**src/rtl/uart_pkg.sv**
```systemverilog
// Shared UART definitions: transmitter FSM state encoding and the default bit period.
package uart_pkg;

  localparam int DEFAULT_CLKS_PER_BIT = 434;

  typedef enum logic [2:0] {
    IDLE          = 3'd0,
    TX_START_BIT  = 3'd1,
    TX_DATA_BITS  = 3'd2,
    TX_STOP_BIT   = 3'd3,
    CLEAN_UP      = 3'd4,
    TX_PARITY_BIT = 3'd5
  } uart_state_e;

endpackage

```
**src/rtl/uart_baud_cnt.sv**
```systemverilog
// Bit-period counter: counts 0..i_tc_val while enabled, pulses o_tc on the last count and
// wraps to 0 on its own. The receiver can reuse it with a half-period terminal value.
module uart_baud_cnt #(
  parameter int WIDTH = 9
) (
  input  logic             clk,
  input  logic             reset,
  input  logic             i_clr,
  input  logic             i_en,
  input  logic [WIDTH-1:0] i_tc_val,
  output logic             o_tc
);

  logic [WIDTH-1:0] r_count;

  assign o_tc = i_en && (r_count == i_tc_val);

  always_ff @(posedge clk or posedge reset) begin
    if (reset) begin
      r_count <= '0;
    end else if (i_clr || o_tc) begin
      r_count <= '0;
    end else if (i_en) begin
      r_count <= r_count + WIDTH'(1);
    end
  end

endmodule

```
**src/rtl/uart_tx.sv**
```systemverilog
// UART transmitter: 1 start, 8 data bits LSB first, STOP_BITS stop bits, valid/ready input.
// Define UART_TX_PARITY_EN to insert a parity bit (sense set by PARITY_ODD) after data bit 7.
module uart_tx
  import uart_pkg::*;
#(
  parameter int CLKS_PER_BIT = DEFAULT_CLKS_PER_BIT,
  parameter int STOP_BITS    = 1,
  parameter int PARITY_ODD   = 0
) (
  input  logic       clk,
  input  logic       reset,
  input  logic       tx_valid,
  input  logic [7:0] tx_data,
  output logic       tx_ready,
  output logic       tx_busy,
  output logic       tx_done,
  output logic       uart_txd
);

  localparam int CNT_W = $clog2(CLKS_PER_BIT * STOP_BITS);
  localparam logic [CNT_W-1:0] BIT_TC  = CNT_W'(CLKS_PER_BIT - 1);
  localparam logic [CNT_W-1:0] STOP_TC = CNT_W'(CLKS_PER_BIT * STOP_BITS - 1);

  if (CLKS_PER_BIT < 2 || STOP_BITS < 1 || STOP_BITS > 2 || PARITY_ODD < 0 || PARITY_ODD > 1)
  begin : g_bad_cfg
    $error("uart_tx: unsupported parameter combination");
  end

  uart_state_e      r_state, w_state_n;
  logic [7:0]       r_shift, w_shift_n;
  logic [2:0]       r_bit_idx, w_bit_idx_n;
  logic             r_txd, w_txd_n;
  logic             w_cnt_clr, w_cnt_en, w_cnt_tc;
  logic [CNT_W-1:0] w_tc_val;

  uart_baud_cnt #(.WIDTH(CNT_W)) u_baud_cnt (
    .clk      (clk),
    .reset    (reset),
    .i_clr    (w_cnt_clr),
    .i_en     (w_cnt_en),
    .i_tc_val (w_tc_val),
    .o_tc     (w_cnt_tc)
  );

`ifdef UART_TX_PARITY_EN
  // Parity is captured with the byte, since the shift register is consumed as bits go out.
  logic r_parity;
  always_ff @(posedge clk or posedge reset) begin
    if (reset) begin
      r_parity <= 1'b0;
    end else if (r_state == IDLE && tx_valid) begin
      r_parity <= (^tx_data) ^ (PARITY_ODD != 0);
    end
  end
`endif

  always_ff @(posedge clk or posedge reset) begin
    if (reset) begin
      r_state   <= IDLE;
      r_shift   <= '0;
      r_bit_idx <= '0;
      r_txd     <= 1'b1;
    end else begin
      r_state   <= w_state_n;
      r_shift   <= w_shift_n;
      r_bit_idx <= w_bit_idx_n;
      r_txd     <= w_txd_n;
    end
  end

  always_comb begin
    w_state_n   = r_state;
    w_shift_n   = r_shift;
    w_bit_idx_n = r_bit_idx;
    w_txd_n     = r_txd;
    w_cnt_clr   = 1'b0;
    w_cnt_en    = 1'b0;
    w_tc_val    = BIT_TC;
    case (r_state)
      IDLE: begin
        w_txd_n     = 1'b1;
        w_cnt_clr   = 1'b1;
        w_bit_idx_n = '0;
        if (tx_valid) begin
          w_shift_n = tx_data;
          w_txd_n   = 1'b0;
          w_state_n = TX_START_BIT;
        end
      end
      TX_START_BIT: begin
        w_cnt_en = 1'b1;
        if (w_cnt_tc) begin
          w_txd_n   = r_shift[0];
          w_state_n = TX_DATA_BITS;
        end
      end
      TX_DATA_BITS: begin
        w_cnt_en = 1'b1;
        if (w_cnt_tc) begin
          w_bit_idx_n = r_bit_idx + 3'd1;
          w_shift_n   = r_shift >> 1;
          w_txd_n     = r_shift[1];
          if (r_bit_idx == 3'd7) begin
`ifdef UART_TX_PARITY_EN
            w_txd_n   = r_parity;
            w_state_n = TX_PARITY_BIT;
`else
            w_txd_n   = 1'b1;
            w_state_n = TX_STOP_BIT;
`endif
          end
        end
      end
`ifdef UART_TX_PARITY_EN
      TX_PARITY_BIT: begin
        w_cnt_en = 1'b1;
        if (w_cnt_tc) begin
          w_txd_n   = 1'b1;
          w_state_n = TX_STOP_BIT;
        end
      end
`endif
      TX_STOP_BIT: begin
        w_cnt_en = 1'b1;
        w_tc_val = STOP_TC;
        if (w_cnt_tc) begin
          w_state_n = CLEAN_UP;
        end
      end
      CLEAN_UP: begin
        w_txd_n   = 1'b1;
        w_state_n = IDLE;
      end
      default: begin
        w_txd_n   = 1'b1;
        w_state_n = IDLE;
      end
    endcase
  end

  assign tx_ready = (r_state == IDLE);
  assign tx_busy  = (r_state != IDLE);
  assign tx_done  = (r_state == CLEAN_UP);
  assign uart_txd = r_txd;

endmodule

```
**config.mk**
```make
export PLATFORM = ihp-sg13g2
export DESIGN_NAME = uart_tx
export DESIGN_NICKNAME = d
export VERILOG_FILES = /design/src/rtl/uart_pkg.sv /design/src/rtl/uart_baud_cnt.sv /design/src/rtl/uart_tx.sv
export SDC_FILE = /design/constraint.sdc
export NUM_CORES = 1
export LEC_CHECK = 0
export ABC_AREA = 1
export BUFFER_PORTS_ARGS = -buffer_cell sg13g2_buf_4
export CELL_PAD_IN_SITES_DETAIL_PLACEMENT = 0
export CELL_PAD_IN_SITES_GLOBAL_PLACEMENT = 2
export CORE_MARGIN = 17
export CORE_UTILIZATION = 30
export DETAILED_ROUTE_END_ITERATION = 16
export PLACE_DENSITY_LB_ADDON = 0.1
export SLEW_MARGIN = 15
export SYNTH_ARGS = -nofsm -noshare
export SYNTH_HDL_FRONTEND = slang
export SYNTH_HIERARCHICAL = 1
export SYNTH_SLANG_ARGS = --single-unit
```
**constraint.sdc**
```tcl
create_clock -name clk -period 1.5 [get_ports clk]
set_clock_uncertainty 0.05 [all_clocks]
set_input_delay 0.075 -clock clk [delete_from_list [all_inputs] [get_ports clk]]
set_output_delay 0.075 -clock clk [all_outputs]
set_load 0.01 [all_outputs]
```
# Word-level counts from Yosys, hierarchy flattened
# Index checks and enable logic that the tools add are counted.
# Widths: inputs -> output; s select.
# totals
inputBits	11
word_cells	50
out_inout_bits	4
register_bits	24
# classes
reduce_logical	11
muxes	20
eq_ne	11
bitwise	1
n_addsub	2
# ops
cell	n
$mux 3	6
$mux 9	2
$mux 8	2
$pmux 8 s2	1
$pmux 3 s4	1
$add 9x1->9 const B	1
$eq 9x9->1 const B	1
$eq 3x2->1 const B	2
$eq 3x3->1 const B	2
$mux 1	6
$ne 2x1->1 const B	3
$pmux 3 s2	1
$reduce_and 3->1	2
$reduce_and 5->1	1
$ne 2x2->1 const B	2
$pmux 1 s4	1
$reduce_bool 2->1	2
$add 3x1->3 const B	1
$eq 3x1->1 const B	1
$logic_not 3->1	1
$reduce_bool 3->1	1
$reduce_or 3->1	1
$reduce_and 2->1	1
$logic_and 1x1->1	1
2 further kinds	2

# Longest topological paths before layout
# Gate-level depths: netlist of the first run.
# depth
word_depth	6
ltp_mapped	14
depth_no_buf	14

# Modules after synthesis
# The synthesis of the first run kept the hierarchy.
# by_module_without_submodules
mod	n_inst	cells_each	area_per_inst_um2
uart_tx	1	105	1491.4
uart_baud_cnt	1	82	1043.3

# Least setup slack after synthesis of the first run
# Ideal clock, no wire load.
# synth_timing
path_type	register to register
from	register r_state[0]
to	register r_shift[0]
path_slack_ps	12
arrival_ps	1318
required_time_ps	1330
setup_ps	120
stages_incl_launch_ff	14
path_cell_list	dfrbpq_1 nor2_1 nor2_1 inv_1 a21oi_1 nand2_1 nor2_1 nand3_1 inv_1 o21ai_1 nor2_2 buf_8 nor2_2 a21oi_2
# synth_via
elab_chain_len	6
word_cells_on_any_way	12
classes_between	5 x eq/ne; 2 x mux; 5 x reduce/logical
# synth_lines
item	line_no	rtl
start, declared	uart_tx.sv:29	uart_state_e r_state, w_state_n;
start signal, assigned	uart_tx.sv:64	r_state <= w_state_n;
$eq 3x2->1 or $eq 3x1->1 (tied branches)	uart_tx.sv:79	case (r_state)
$reduce_or 3->1 (no source line) (*)	--	
$mux 1 (*)	uart_tx.sv:79	
net w_cnt_en	uart_tx.sv:33	logic w_cnt_clr, w_cnt_en, w_cnt_tc;
$logic_and 1x1->1 (*)	uart_baud_cnt.sv:16	assign o_tc = i_en && (r_count == i_tc_val);
net w_cnt_tc	uart_tx.sv:33	
$ne 2x1->1 (no source line) (*)	--	
$reduce_and 3->1 (no source line) (*)	--	
end signal, assigned	uart_tx.sv:65	r_shift <= w_shift_n;
end, declared	uart_tx.sv:30	logic [7:0] r_shift, w_shift_n;
# The timed path passes the listed nets; every way through them passes the cells marked *.
# A chain may end at the register's enable or synchronous reset.

# Final worst setup path of the first run
# layout_timing
from	register r_state[1]
to	register r_shift[1]
# The elaborated chain is that of the path after synthesis.

==> metrics.txt, run 1 <==
kind of start point of the critical path=flip-flop; Root Buffer=buf_4; first-pass GRT wire length=about 7300 um; most frequent cells in the layout=nor2_1 (33), nand2_1 (28), inv_1 (27), dfrbpq_1 (23), buf_1 (21); peak supply drop=between 10000 and 15000 uV; fillers=542; GR Overflow Total=0; Skew-Pair Late Insertion Delay=190 ps; area share of the largest cell type after synthesis=0.4639; P per Cell Area=a little under 800 mW/mm^2; run status=finished clean; GRT Util Overall=0.04122; CTS sink cnt=24; Placed Area=approximately 0.0029 sq mm; Tightest Pin Transition=around 250 ps; final-report max-slew violation count=0; Final Hold Fails=0; most common cell after layout, fill and taps aside=nor2_1; DRT iter0 DRCs=47; first drt pass iteration count=4; routed len/inst=18.66 um; Worst slew margin=0.9014; # nets final=251; CP arrival=1310 ps; pins over their fanout limit=0; Port Buffers=14; Synth Instances=approximately 190; fraction of layout cells with a size suffix above 1=0.1513; reg2reg start=r_state[1]$_DFFE_PP0P_; RSZ-0062 raised after global routing=false; setup TNS=0 ps; Post-DP HPWL=3443 um; Leak=309.9 nW; DRC viols=0; worst setup path category=reg2reg; routed vias=between 1k and 1.5k; initial antenna violation count=0; Syn Area/Cell=about 14 sq um; total routed wirelength=around 4400 um; Die Y=125.9 um; Hold WC Path Type=in2async; Tmin final=1294 ps; Setup-failing EPs final=0; reg-to-reg endpoint=r_shift[1]$_DFFE_PP0P_; dpl ws=72.89 ps; Maximum Capacitance Violations=0; synthesized flop and latch total=24; CTS tree=built; synthesis-to-layout area growth=21.33%; TritonCTS buffer count=5; Synth Cell Area=0.002535 sq mm; Worst Path Required=1520 ps; Core Box Area=just under 0.008 sq mm; Critical Path End Type=flip-flop; FF/Latch Area=about 0.0012 sq mm; f_max=between 700 and 800 MHz; die area=around 0.016 sq mm; final antenna-violating net count=0; final worst slack=roughly 210 ps; Yosys warning total=4; Chip Width=around 130 um; htree depth=2; vias in the first global route=around 1.3k; Rows=23; Starting Density=0.3197; Worst Reg-to-Reg Cells=13; diodes inserted=0; RD Place Congestion=~0.47; # IOs=15; Vias/cell=around 5.1; largest net degree at the start of global routing=9; Reg2Reg Setup Slack=a little over 200 ps; num tapcells=0; Yosys top cell by area=dfrbpq_1; CTS max path bufs=2; Synth area leaders=dfrbpq_1 (46%), nor2_1 (10%), nand2_1 (8.0%); critical path fanouts, max=5; multi-input logic area=between 0.001 and 0.0015 sq mm; final worst-path cycle share=0.8627; Seq/Total Area, Yosys=0.4639; Final Cell Area=between 0.003 and 0.004 sq mm; CTS clk-pin slew, worst paths=roughly 50 ps; Synth cell types=23
## through the flow
step             util  std cells  hold slack [ps]  total power, W
4_1_cts        0.3746        230            34.12        0.002314
3_3_place_gp   0.3654        225            233.4        0.002034
6_report       0.3879        238            40.06        0.002400
2_1_floorplan       -        198            178.6        0.001791
5_1_grt        0.3879        238            28.15        0.002586
3_5_place_dp   0.3654        225            239.2        0.002039
## layout make-up
cell class / count / share of cell area
repair buffers: 37 / 0.1310
clock buffers: 5 / 0.02360
flip-flops and latches: 24 / 0.3829
multi-input cells: 132 / 0.3841
inverters: 27 / 0.04779
tie cells: 13 / 0.03068
## registers in the layout, indices dropped and copies added, names as in the netlist
register            flops
u_baud_cnt/r_count      9
r_shift                 8
r_state                 3
r_bit_idx               3
uart_txd                1
## cell usage after synthesis
master and n:
a21oi_1 14, a21oi_2 1, and2_1 1, buf_2 1, buf_8 1, dfrbpq_1 24, inv_1 27, nand2_1 28
nand2_2 1, nand2b_1 6, nand2b_2 1, nand3_1 11, nand4_1 1, nor2_1 36, nor2_2 4, nor2b_1 2
nor2b_2 1, nor3_1 5, nor3_2 2, o21ai_1 10, tiehi 1, tielo 1, xnor2_1 8
## logic make-up (layout without fill, tap and decap cells)
group                  after synthesis  after routing  synth area share
flip-flops                          24             24            0.4639
AO/OA/AOI/OAI                       25             25           0.09162
other                                2             13          0.005727
AND/OR/NAND/NOR                     99             99            0.3221
buffers and inverters               29             69           0.07087
XOR/XNOR                             8              8           0.04581
## where the power goes
part           internal, W  total, W  switching (W)
Sequential         0.00114   0.00121      0.0000714
Clock             0.000123  0.000265       0.000142
Combinational     0.000403  0.000927       0.000524
Total              0.00166   0.00240       0.000737
## critical path: stages, from the launching register on
cell and delay, ps:
dfrbpq_1 190, nor2_2 50, nor2_2 50, inv_1 40
a21oi_2 50, nand2_1 60, nor2_2 60, nand3_1 100
inv_1 60, o21ai_1 80, nor2_2 150, buf_1 120
nor2_1 30, a21oi_1 60
## timing repair
action                                  4_1_cts  5_1_grt
hold buffers                                  0        0
setup buffers                                 0        8
hold endpoints to repair                      0        0
resized for setup                             0        9
endpoints found under the setup margin        0       13
## worst max path at each step
| stage | startpoint | end | slack (ps) | depth (start not counted) |
|---|---|---|---|---|
| 6_report | r_state[1]$_DFFE_PP0P_ | r_shift[1]$_DFFE_PP0P_ | 210 | 13 |
| 3_5_place_dp | r_state[1]$_DFFE_PP0P_ | r_shift[2]$_DFFE_PP0P_ | 70 | 13 |
| 5_1_grt | r_state[1]$_DFFE_PP0P_ | r_bit_idx[1]$_DFFE_PP0P_ | 10 | 14 |
| 3_3_place_gp | r_state[1]$_DFFE_PP0P_ | r_shift[7]$_DFFE_PP0P_ | 130 | 13 |
| 4_1_cts | r_state[1]$_DFFE_PP0P_ | r_shift[2]$_DFFE_PP0P_ | 50 | 13 |
| 2_1_floorplan | r_state[0]$_DFFE_PP0P_ | r_shift[0]$_DFFE_PP0P_ | 10 | 13 |
## routing by layer
metal | GRT usage | up-vias | routed length [um]
Metal1 | - | 692 | -
Metal2 | 0.09458 | 509 | 2288
Metal3 | 0.07256 | 4 | 2132
Metal4 | 0 | 0 | 20
Metal5 | 0 | - | 0
Note: power is estimated with default switching activity, not from simulation.
==> inputs of run 2 (changes only) <==
--- a/config.mk
+++ b/config.mk
@@ -10,7 +10,8 @@
 export CELL_PAD_IN_SITES_DETAIL_PLACEMENT = 0
 export CELL_PAD_IN_SITES_GLOBAL_PLACEMENT = 2
 export CORE_MARGIN = 17
-export CORE_UTILIZATION = 30
+export CORE_UTILIZATION = 34
+export CTS_BUF_LIST = sg13g2_buf_8
 export DETAILED_ROUTE_END_ITERATION = 16
 export PLACE_DENSITY_LB_ADDON = 0.1
 export SLEW_MARGIN = 15
==> run 2 against run 1 <==
Against the previous run: die area decreased by 8.7%; worst hold slack improved by 52 ps; highest routed layer unchanged; sequential power is essentially flat; cell area rose by 0.94%; global-route usage grew 0.44 points; via count grew 2.3%; non-clock buffer count decreased by 2; count of clock-buffer cells in the layout is the same; sequential share of layout area shrank 0.42 points; worst setup slack worse by 64 ps.
==> metrics.txt, run 2 (synthesized netlist as in run 1, its figures left out) <==
fillers=455 (-16%); most common cell after layout, fill and taps aside=nor2_1; synthesis-to-layout area growth=22.48%; Top cell by count, worst path=buf_1; Worst Path Required=1470 ps (-50 ps); final worst-path cycle share=0.9055 (+0.04280); Tightest Pin Transition=233.9 ps (-13.39 ps); peak supply drop=7025 uV (-31%); Placed Area=0.002889 sq mm (-0.31%); die area=0.01448 sq mm (-8.7%); most frequent cells in the layout=nor2_1 (34), inv_1 (27), nand2_1 (27), dfrbpq_1 (24), buf_1 (19); fin util=0.4345 (+0.04661); Core Box Area=0.007145 sq mm (-9.9%); TritonCTS buffer count=5 (unchanged); final worst slack=141.8 ps (-64.21 ps); Chip Width=120.3 um (-4.4%); initial antenna violation count=0 (unchanged); pins over their fanout limit=0 (unchanged); CTS clk-pin slew, worst paths=30 ps (-20 ps); WP buf/inv=2 (-1); final-report max-slew violation count=0 (unchanged); RSZ-0062 raised after global routing=true; Biggest register=u_baud_cnt/r_count; largest net degree at the start of global routing=9 (unchanged); kind of start point of the critical path=flip-flop; Vias/cell=5.225 (+3.2%); f_max=736.2 MHz (-4.7%); DRC viols=0 (unchanged); CTS Hold Buffers Added=0 (unchanged); final antenna-violating net count=0 (unchanged); Critical Path End Type=flip-flop; CTS max path bufs=2 (unchanged); Tmin final=1358 ps (+64.21 ps); P per Cell Area=817.1 mW/mm^2 (+4.7%); critical path's top delay family=simple AND/OR/NAND/NOR gates; cell-by-cell trace of the critical path=nor2_1 -> nor2_2 -> buf_1 -> buf_1 -> nand3_1 -> nor3_2 -> nand4_1 -> nand2_1 -> nor2b_2; # nets final=249 (-0.80%); Regs by FF count=u_baud_cnt/r_count x9, r_shift x8; GR Overflow Total=0 (unchanged); Setup-failing EPs final=0 (unchanged); Hold Slack=92.26 ps (+52.20 ps); num tapcells=0 (unchanged); RD Place Congestion=0.4661 (about the same); Leak=265.9 nW (-14%); GRT Util Overall=0.04565 (+0.004427); routed len/inst=18.25 um (-2.2%); routed vias=1233 (+2.3%); first-pass GRT wire length=7437 um (+1.7%); Port Buffers=14 (unchanged); CTS sink cnt=24 (unchanged); # IOs=15 (unchanged); Rows=22 (-4.3%); CP arrival=1330 ps (+20 ps); dpl ws=76.63 ps (+3.739 ps); fraction of layout cells with a size suffix above 1=0.1483 (-0.002955); CTS tree=built; vias in the first global route=1294 (+0.39%); Root Buffer=buf_8; critical path fanouts, max=5 (unchanged); Final Cell Area=0.003104 sq mm (+0.94%); Post-DP HPWL=3341 um (-3.0%); diodes inserted=0 (unchanged); Hold WC Path Type=in2async; Die Y=120.3 um (-4.4%); max incr delay on CP=190 ps (about the same); Largest register FFs=9 (unchanged); worst setup path category=reg2reg; Maximum Capacitance Violations=0 (unchanged); first drt pass iteration count=3 (-1); total routed wirelength=4308 um (-3.0%); DRT iter0 DRCs=43 (-8.5%); Worst slew margin=0.9067 (+0.005342); Starting Density=0.3547 (+0.03507); run status=finished clean; htree depth=2 (unchanged); critical path's slowest cell=nor3_2; Final Hold Fails=0 (unchanged); Skew-Pair Late Insertion Delay=140 ps (-50 ps)
==> run 2: layer usage <==
| metal | track usage | wire, um | vias up |
|---|---|---|---|
| Metal1 | - | - | 691 |
| Metal2 | 0.1029 | 2151 | 536 |
| Metal3 | 0.08172 | 2142 | 6 |
| Metal4 | 0 | 13 | 0 |
| Metal5 | 0 | 0 | - |
==> run 2: timing repair <==
action	CTS	global route
setup endpoints to repair	0	12
setup buffers	0	7
gates resized for setup	0	8
==> run 2: report_power, final <==
| group | internal [W] | switching, W |
|---|---|---|
| clock network | 0.000246 | 0.000161 |
| registers | 0.00114 | 0.0000720 |
| logic | 0.000396 | 0.000524 |
==> run 2: worst paths after layout <==
kind	from	cells past startpoint	slack (ps)	endpoint
min in group clk	tx_data[0]	3	100	r_shift[0]$_DFFE_PP0P_
max in group asynchronous	reset	3	980	uart_txd$_DFFE_PP1P_
min	reset	2	90	u_baud_cnt/r_count[8]$_DFFE_PP0P_
min reg2reg	uart_txd$_DFFE_PP1P_	2	240	uart_txd$_DFFE_PP1P_
max reg2reg	r_state[1]$_DFFE_PP0P_	9	140	u_baud_cnt/r_count[8]$_DFFE_PP0P_
max	r_state[1]$_DFFE_PP0P_	9	140	u_baud_cnt/r_count[8]$_DFFE_PP0P_
==> run 2: area by class of cell <==
cell class | count | area (sq um) | share of cell area
Tie cell | 13 | 94.35 | 0.03039
Clock buffer | 5 | 117.9 | 0.03799
Inverter | 27 | 147.0 | 0.04734
Timing Repair Buffer | 35 | 388.3 | 0.1251
Sequential cell | 24 | 1176 | 0.3787
Multi-Input combinational cell | 132 | 1181 | 0.3805
==> run 2: per-stage QoR <==
step / TNS, ps / power, W / cells
after global routing: -1.963 / 0.002724 / 236
after global placement: 0 / 0.002009 / 224
after detailed placement: 0 / 0.002024 / 224
after floorplan: 0 / 0.001791 / 198
after CTS: 0 / 0.002442 / 229
final: 0 / 0.002537 / 236
==> inputs of run 3 (changes only) <==
--- a/config.mk
+++ b/config.mk
@@ -10,8 +10,8 @@
 export CELL_PAD_IN_SITES_DETAIL_PLACEMENT = 0
 export CELL_PAD_IN_SITES_GLOBAL_PLACEMENT = 2
 export CORE_MARGIN = 17
-export CORE_UTILIZATION = 34
-export CTS_BUF_LIST = sg13g2_buf_8
+export CORE_UTILIZATION = 37
+export CTS_CLUSTER_DIAMETER = 60
 export DETAILED_ROUTE_END_ITERATION = 16
 export PLACE_DENSITY_LB_ADDON = 0.1
 export SLEW_MARGIN = 15
==> constraint.sdc (replaced) <==
create_clock -name clk -period 1.4 [get_ports clk]
set_clock_uncertainty 0.05 [all_clocks]
set_input_delay 0.07 -clock clk [delete_from_list [all_inputs] [get_ports clk]]
set_output_delay 0.07 -clock clk [all_outputs]
set_load 0.01 [all_outputs]
==> run 3 against run 2 <==
Against the previous run: utilization up 4.4 points; die area down 5.8%; total power up 3.3%; largest cell class unchanged.
==> metrics.txt, run 3 (synthesized netlist as in run 1, its figures left out) <==
CTS Hold Buffers Added=0 (unchanged); Worst Path Required=1420 ps (-50 ps); routed vias=1215 (-1.5%); # IOs=15 (unchanged); Root Buffer=buf_4; Vias/cell=5.084 (-2.7%); routed len/inst=17.58 um (-3.7%); synthesis-to-layout area growth=23.05%; Post-DP HPWL=3224 um (-3.5%); largest net degree at the start of global routing=9 (unchanged); fraction of layout cells with a size suffix above 1=0.2092 (+0.06090); first-pass GRT wire length=6969 um (-6.3%); P per Cell Area=839.9 mW/mm^2 (+2.8%); first drt pass iteration count=4 (+1); Placed Area=0.002910 sq mm (+0.75%); Final Hold Fails=0 (unchanged); most common cell after layout, fill and taps aside=nor2_1; setup TNS=0 ps (unchanged); peak supply drop=5182 uV (-26%); Setup-failing EPs final=0 (unchanged); htree depth=2 (unchanged); GR Overflow Total=0 (unchanged); fillers=407 (-11%); run status=finished clean; Tmin final=1317 ps (-40.75 ps); worst setup path category=reg2reg; Worst slew margin=0.9057 (-0.0009930); final worst-path cycle share=0.9411 (+0.03557); CTS clk-pin slew, worst paths=50 ps (+20 ps); critical path fanouts, max=6 (+1); Die Y=116.8 um (-3.0%); CTS tree=built; CTS max path bufs=2 (unchanged); Core Box Area=0.006516 sq mm (-8.8%); Highest Signal Layer=Metal4; vias in the first global route=1246 (-3.7%); Post-Place Cells=225 (+0.45%); final-report max-slew violation count=0 (unchanged); die area=0.01364 sq mm (-5.8%); f_max=759.0 MHz (+3.1%); fin util=0.4787 (+0.04421); wire length on Metal2=2087 um (-3.0%); DRT iter0 DRCs=35 (-19%); num tapcells=0 (unchanged); Final Cell Area=0.003119 sq mm (+0.47%); CP arrival=1340 ps (about the same); Leak=224.5 nW (-16%); Skew-Pair Late Insertion Delay=190 ps (+50 ps); Hold WC Path Type=in2async; TritonCTS buffer count=5 (unchanged); initial antenna violation count=0 (unchanged); Tightest Pin Transition=236.3 ps (+2.490 ps); DRC viols=0 (unchanged); Regs by FF count=u_baud_cnt/r_count x9, r_shift x8; Maximum Capacitance Violations=0 (unchanged); total routed wirelength=4202 um (-2.5%); Critical Path End Type=flip-flop; Starting Density=0.3890 (+0.03428); RD Place Congestion=0.4680 (+0.41%); RSZ-0062 raised after global routing=true; GRT Util Overall=0.04472 (-0.0009237); WL Metal4=34 um (+160%); Final Non-Filler Cells=239 (+1.3%); Rows=21 (-4.5%); Metal3 Routed Length=2080 um (-2.9%); Port Buffers=14 (unchanged); diodes inserted=0 (unchanged); kind of start point of the critical path=flip-flop; # nets final=249 (unchanged); CTS sink cnt=24 (unchanged); Largest register FFs=9 (unchanged); Chip Width=116.8 um (-3.0%); Biggest register=u_baud_cnt/r_count; pins over their fanout limit=0 (unchanged); final antenna-violating net count=0 (unchanged); most frequent cells in the layout=nor2_1 (29), nand2_1 (27), inv_1 (26)
==> run 3: per-layer routing <==
metal / track usage / vias up
Metal4: 0 / 0
Metal5: 0 / -
Metal3: 0.08083 / 10
Metal2: 0.1001 / 513
Metal1: - / 692
==> run 3: metrics by stage <==
stage | setup WS [ps] | power [W] | hold WS [ps]
floorplan | 0.7973 | 0.001926 | 173.6
global placement | 66.72 | 0.002174 | 228.9
detailed placement | 25.78 | 0.002181 | 233.1
CTS | 6.348 | 0.002499 | 26.13
global route | -68.17 | 0.002809 | 20.36
finish | 82.50 | 0.002620 | 30.11
==> run 3: worst paths after layout <==
path | from | endpoint | slack (ps) | cells after the start
worst max-delay path | r_state[0]$_DFFE_PP0P_ | r_shift[5]$_DFFE_PP0P_ | 80 | 13
worst min-delay path | reset | u_baud_cnt/r_count[8]$_DFFE_PP0P_ | 30 | 2
worst max register to register | r_state[0]$_DFFE_PP0P_ | r_shift[5]$_DFFE_PP0P_ | 80 | 13
worst min register to register | uart_txd$_DFFE_PP1P_ | uart_txd$_DFFE_PP1P_ | 250 | 2
max in group asynchronous | reset | r_shift[6]$_DFFE_PP0P_ | 860 | 3
min in group clk | tx_data[0] | r_shift[0]$_DFFE_PP0P_ | 50 | 3
==> run 3: where the power goes <==
| part | switching (W) | internal (W) |
|---|---|---|
| Sequential | 0.0000814 | 0.00122 |
| Combinational | 0.000575 | 0.000427 |
| Clock | 0.000157 | 0.000156 |
| Total | 0.000813 | 0.00181 |
==> run 3: what timing repair did <==
item | 4_1_cts | 5_1_grt
gates resized for setup | 0 | 17
setup buffers | 0 | 6
endpoints found under the setup margin | 0 | 14
==> run 3: layout make-up <==
cell class,count,area [sq um],share of cell area
Inverter,27,148.8,0.04770
Tie cell,13,94.35,0.03025
Multi-Input combinational cell,132,1216,0.3898
Sequential cell,24,1183,0.3793
Timing Repair Buffer,35,382.8,0.1227
Clock buffer,8,94.35,0.03025
==> run 3: worst max-delay path, cell delays in order (launching register included) <==
cell      delay, ps
dfrbpq_2        190
nor2_2           40
nor2_2           60
inv_2            30
a21oi_2          60
nand2_2          50
nor2_2           50
nand3_1         110
inv_1            60
o21ai_1          90
nor2_2          170
buf_1           120
nor2_1           40
a21oi_1          70
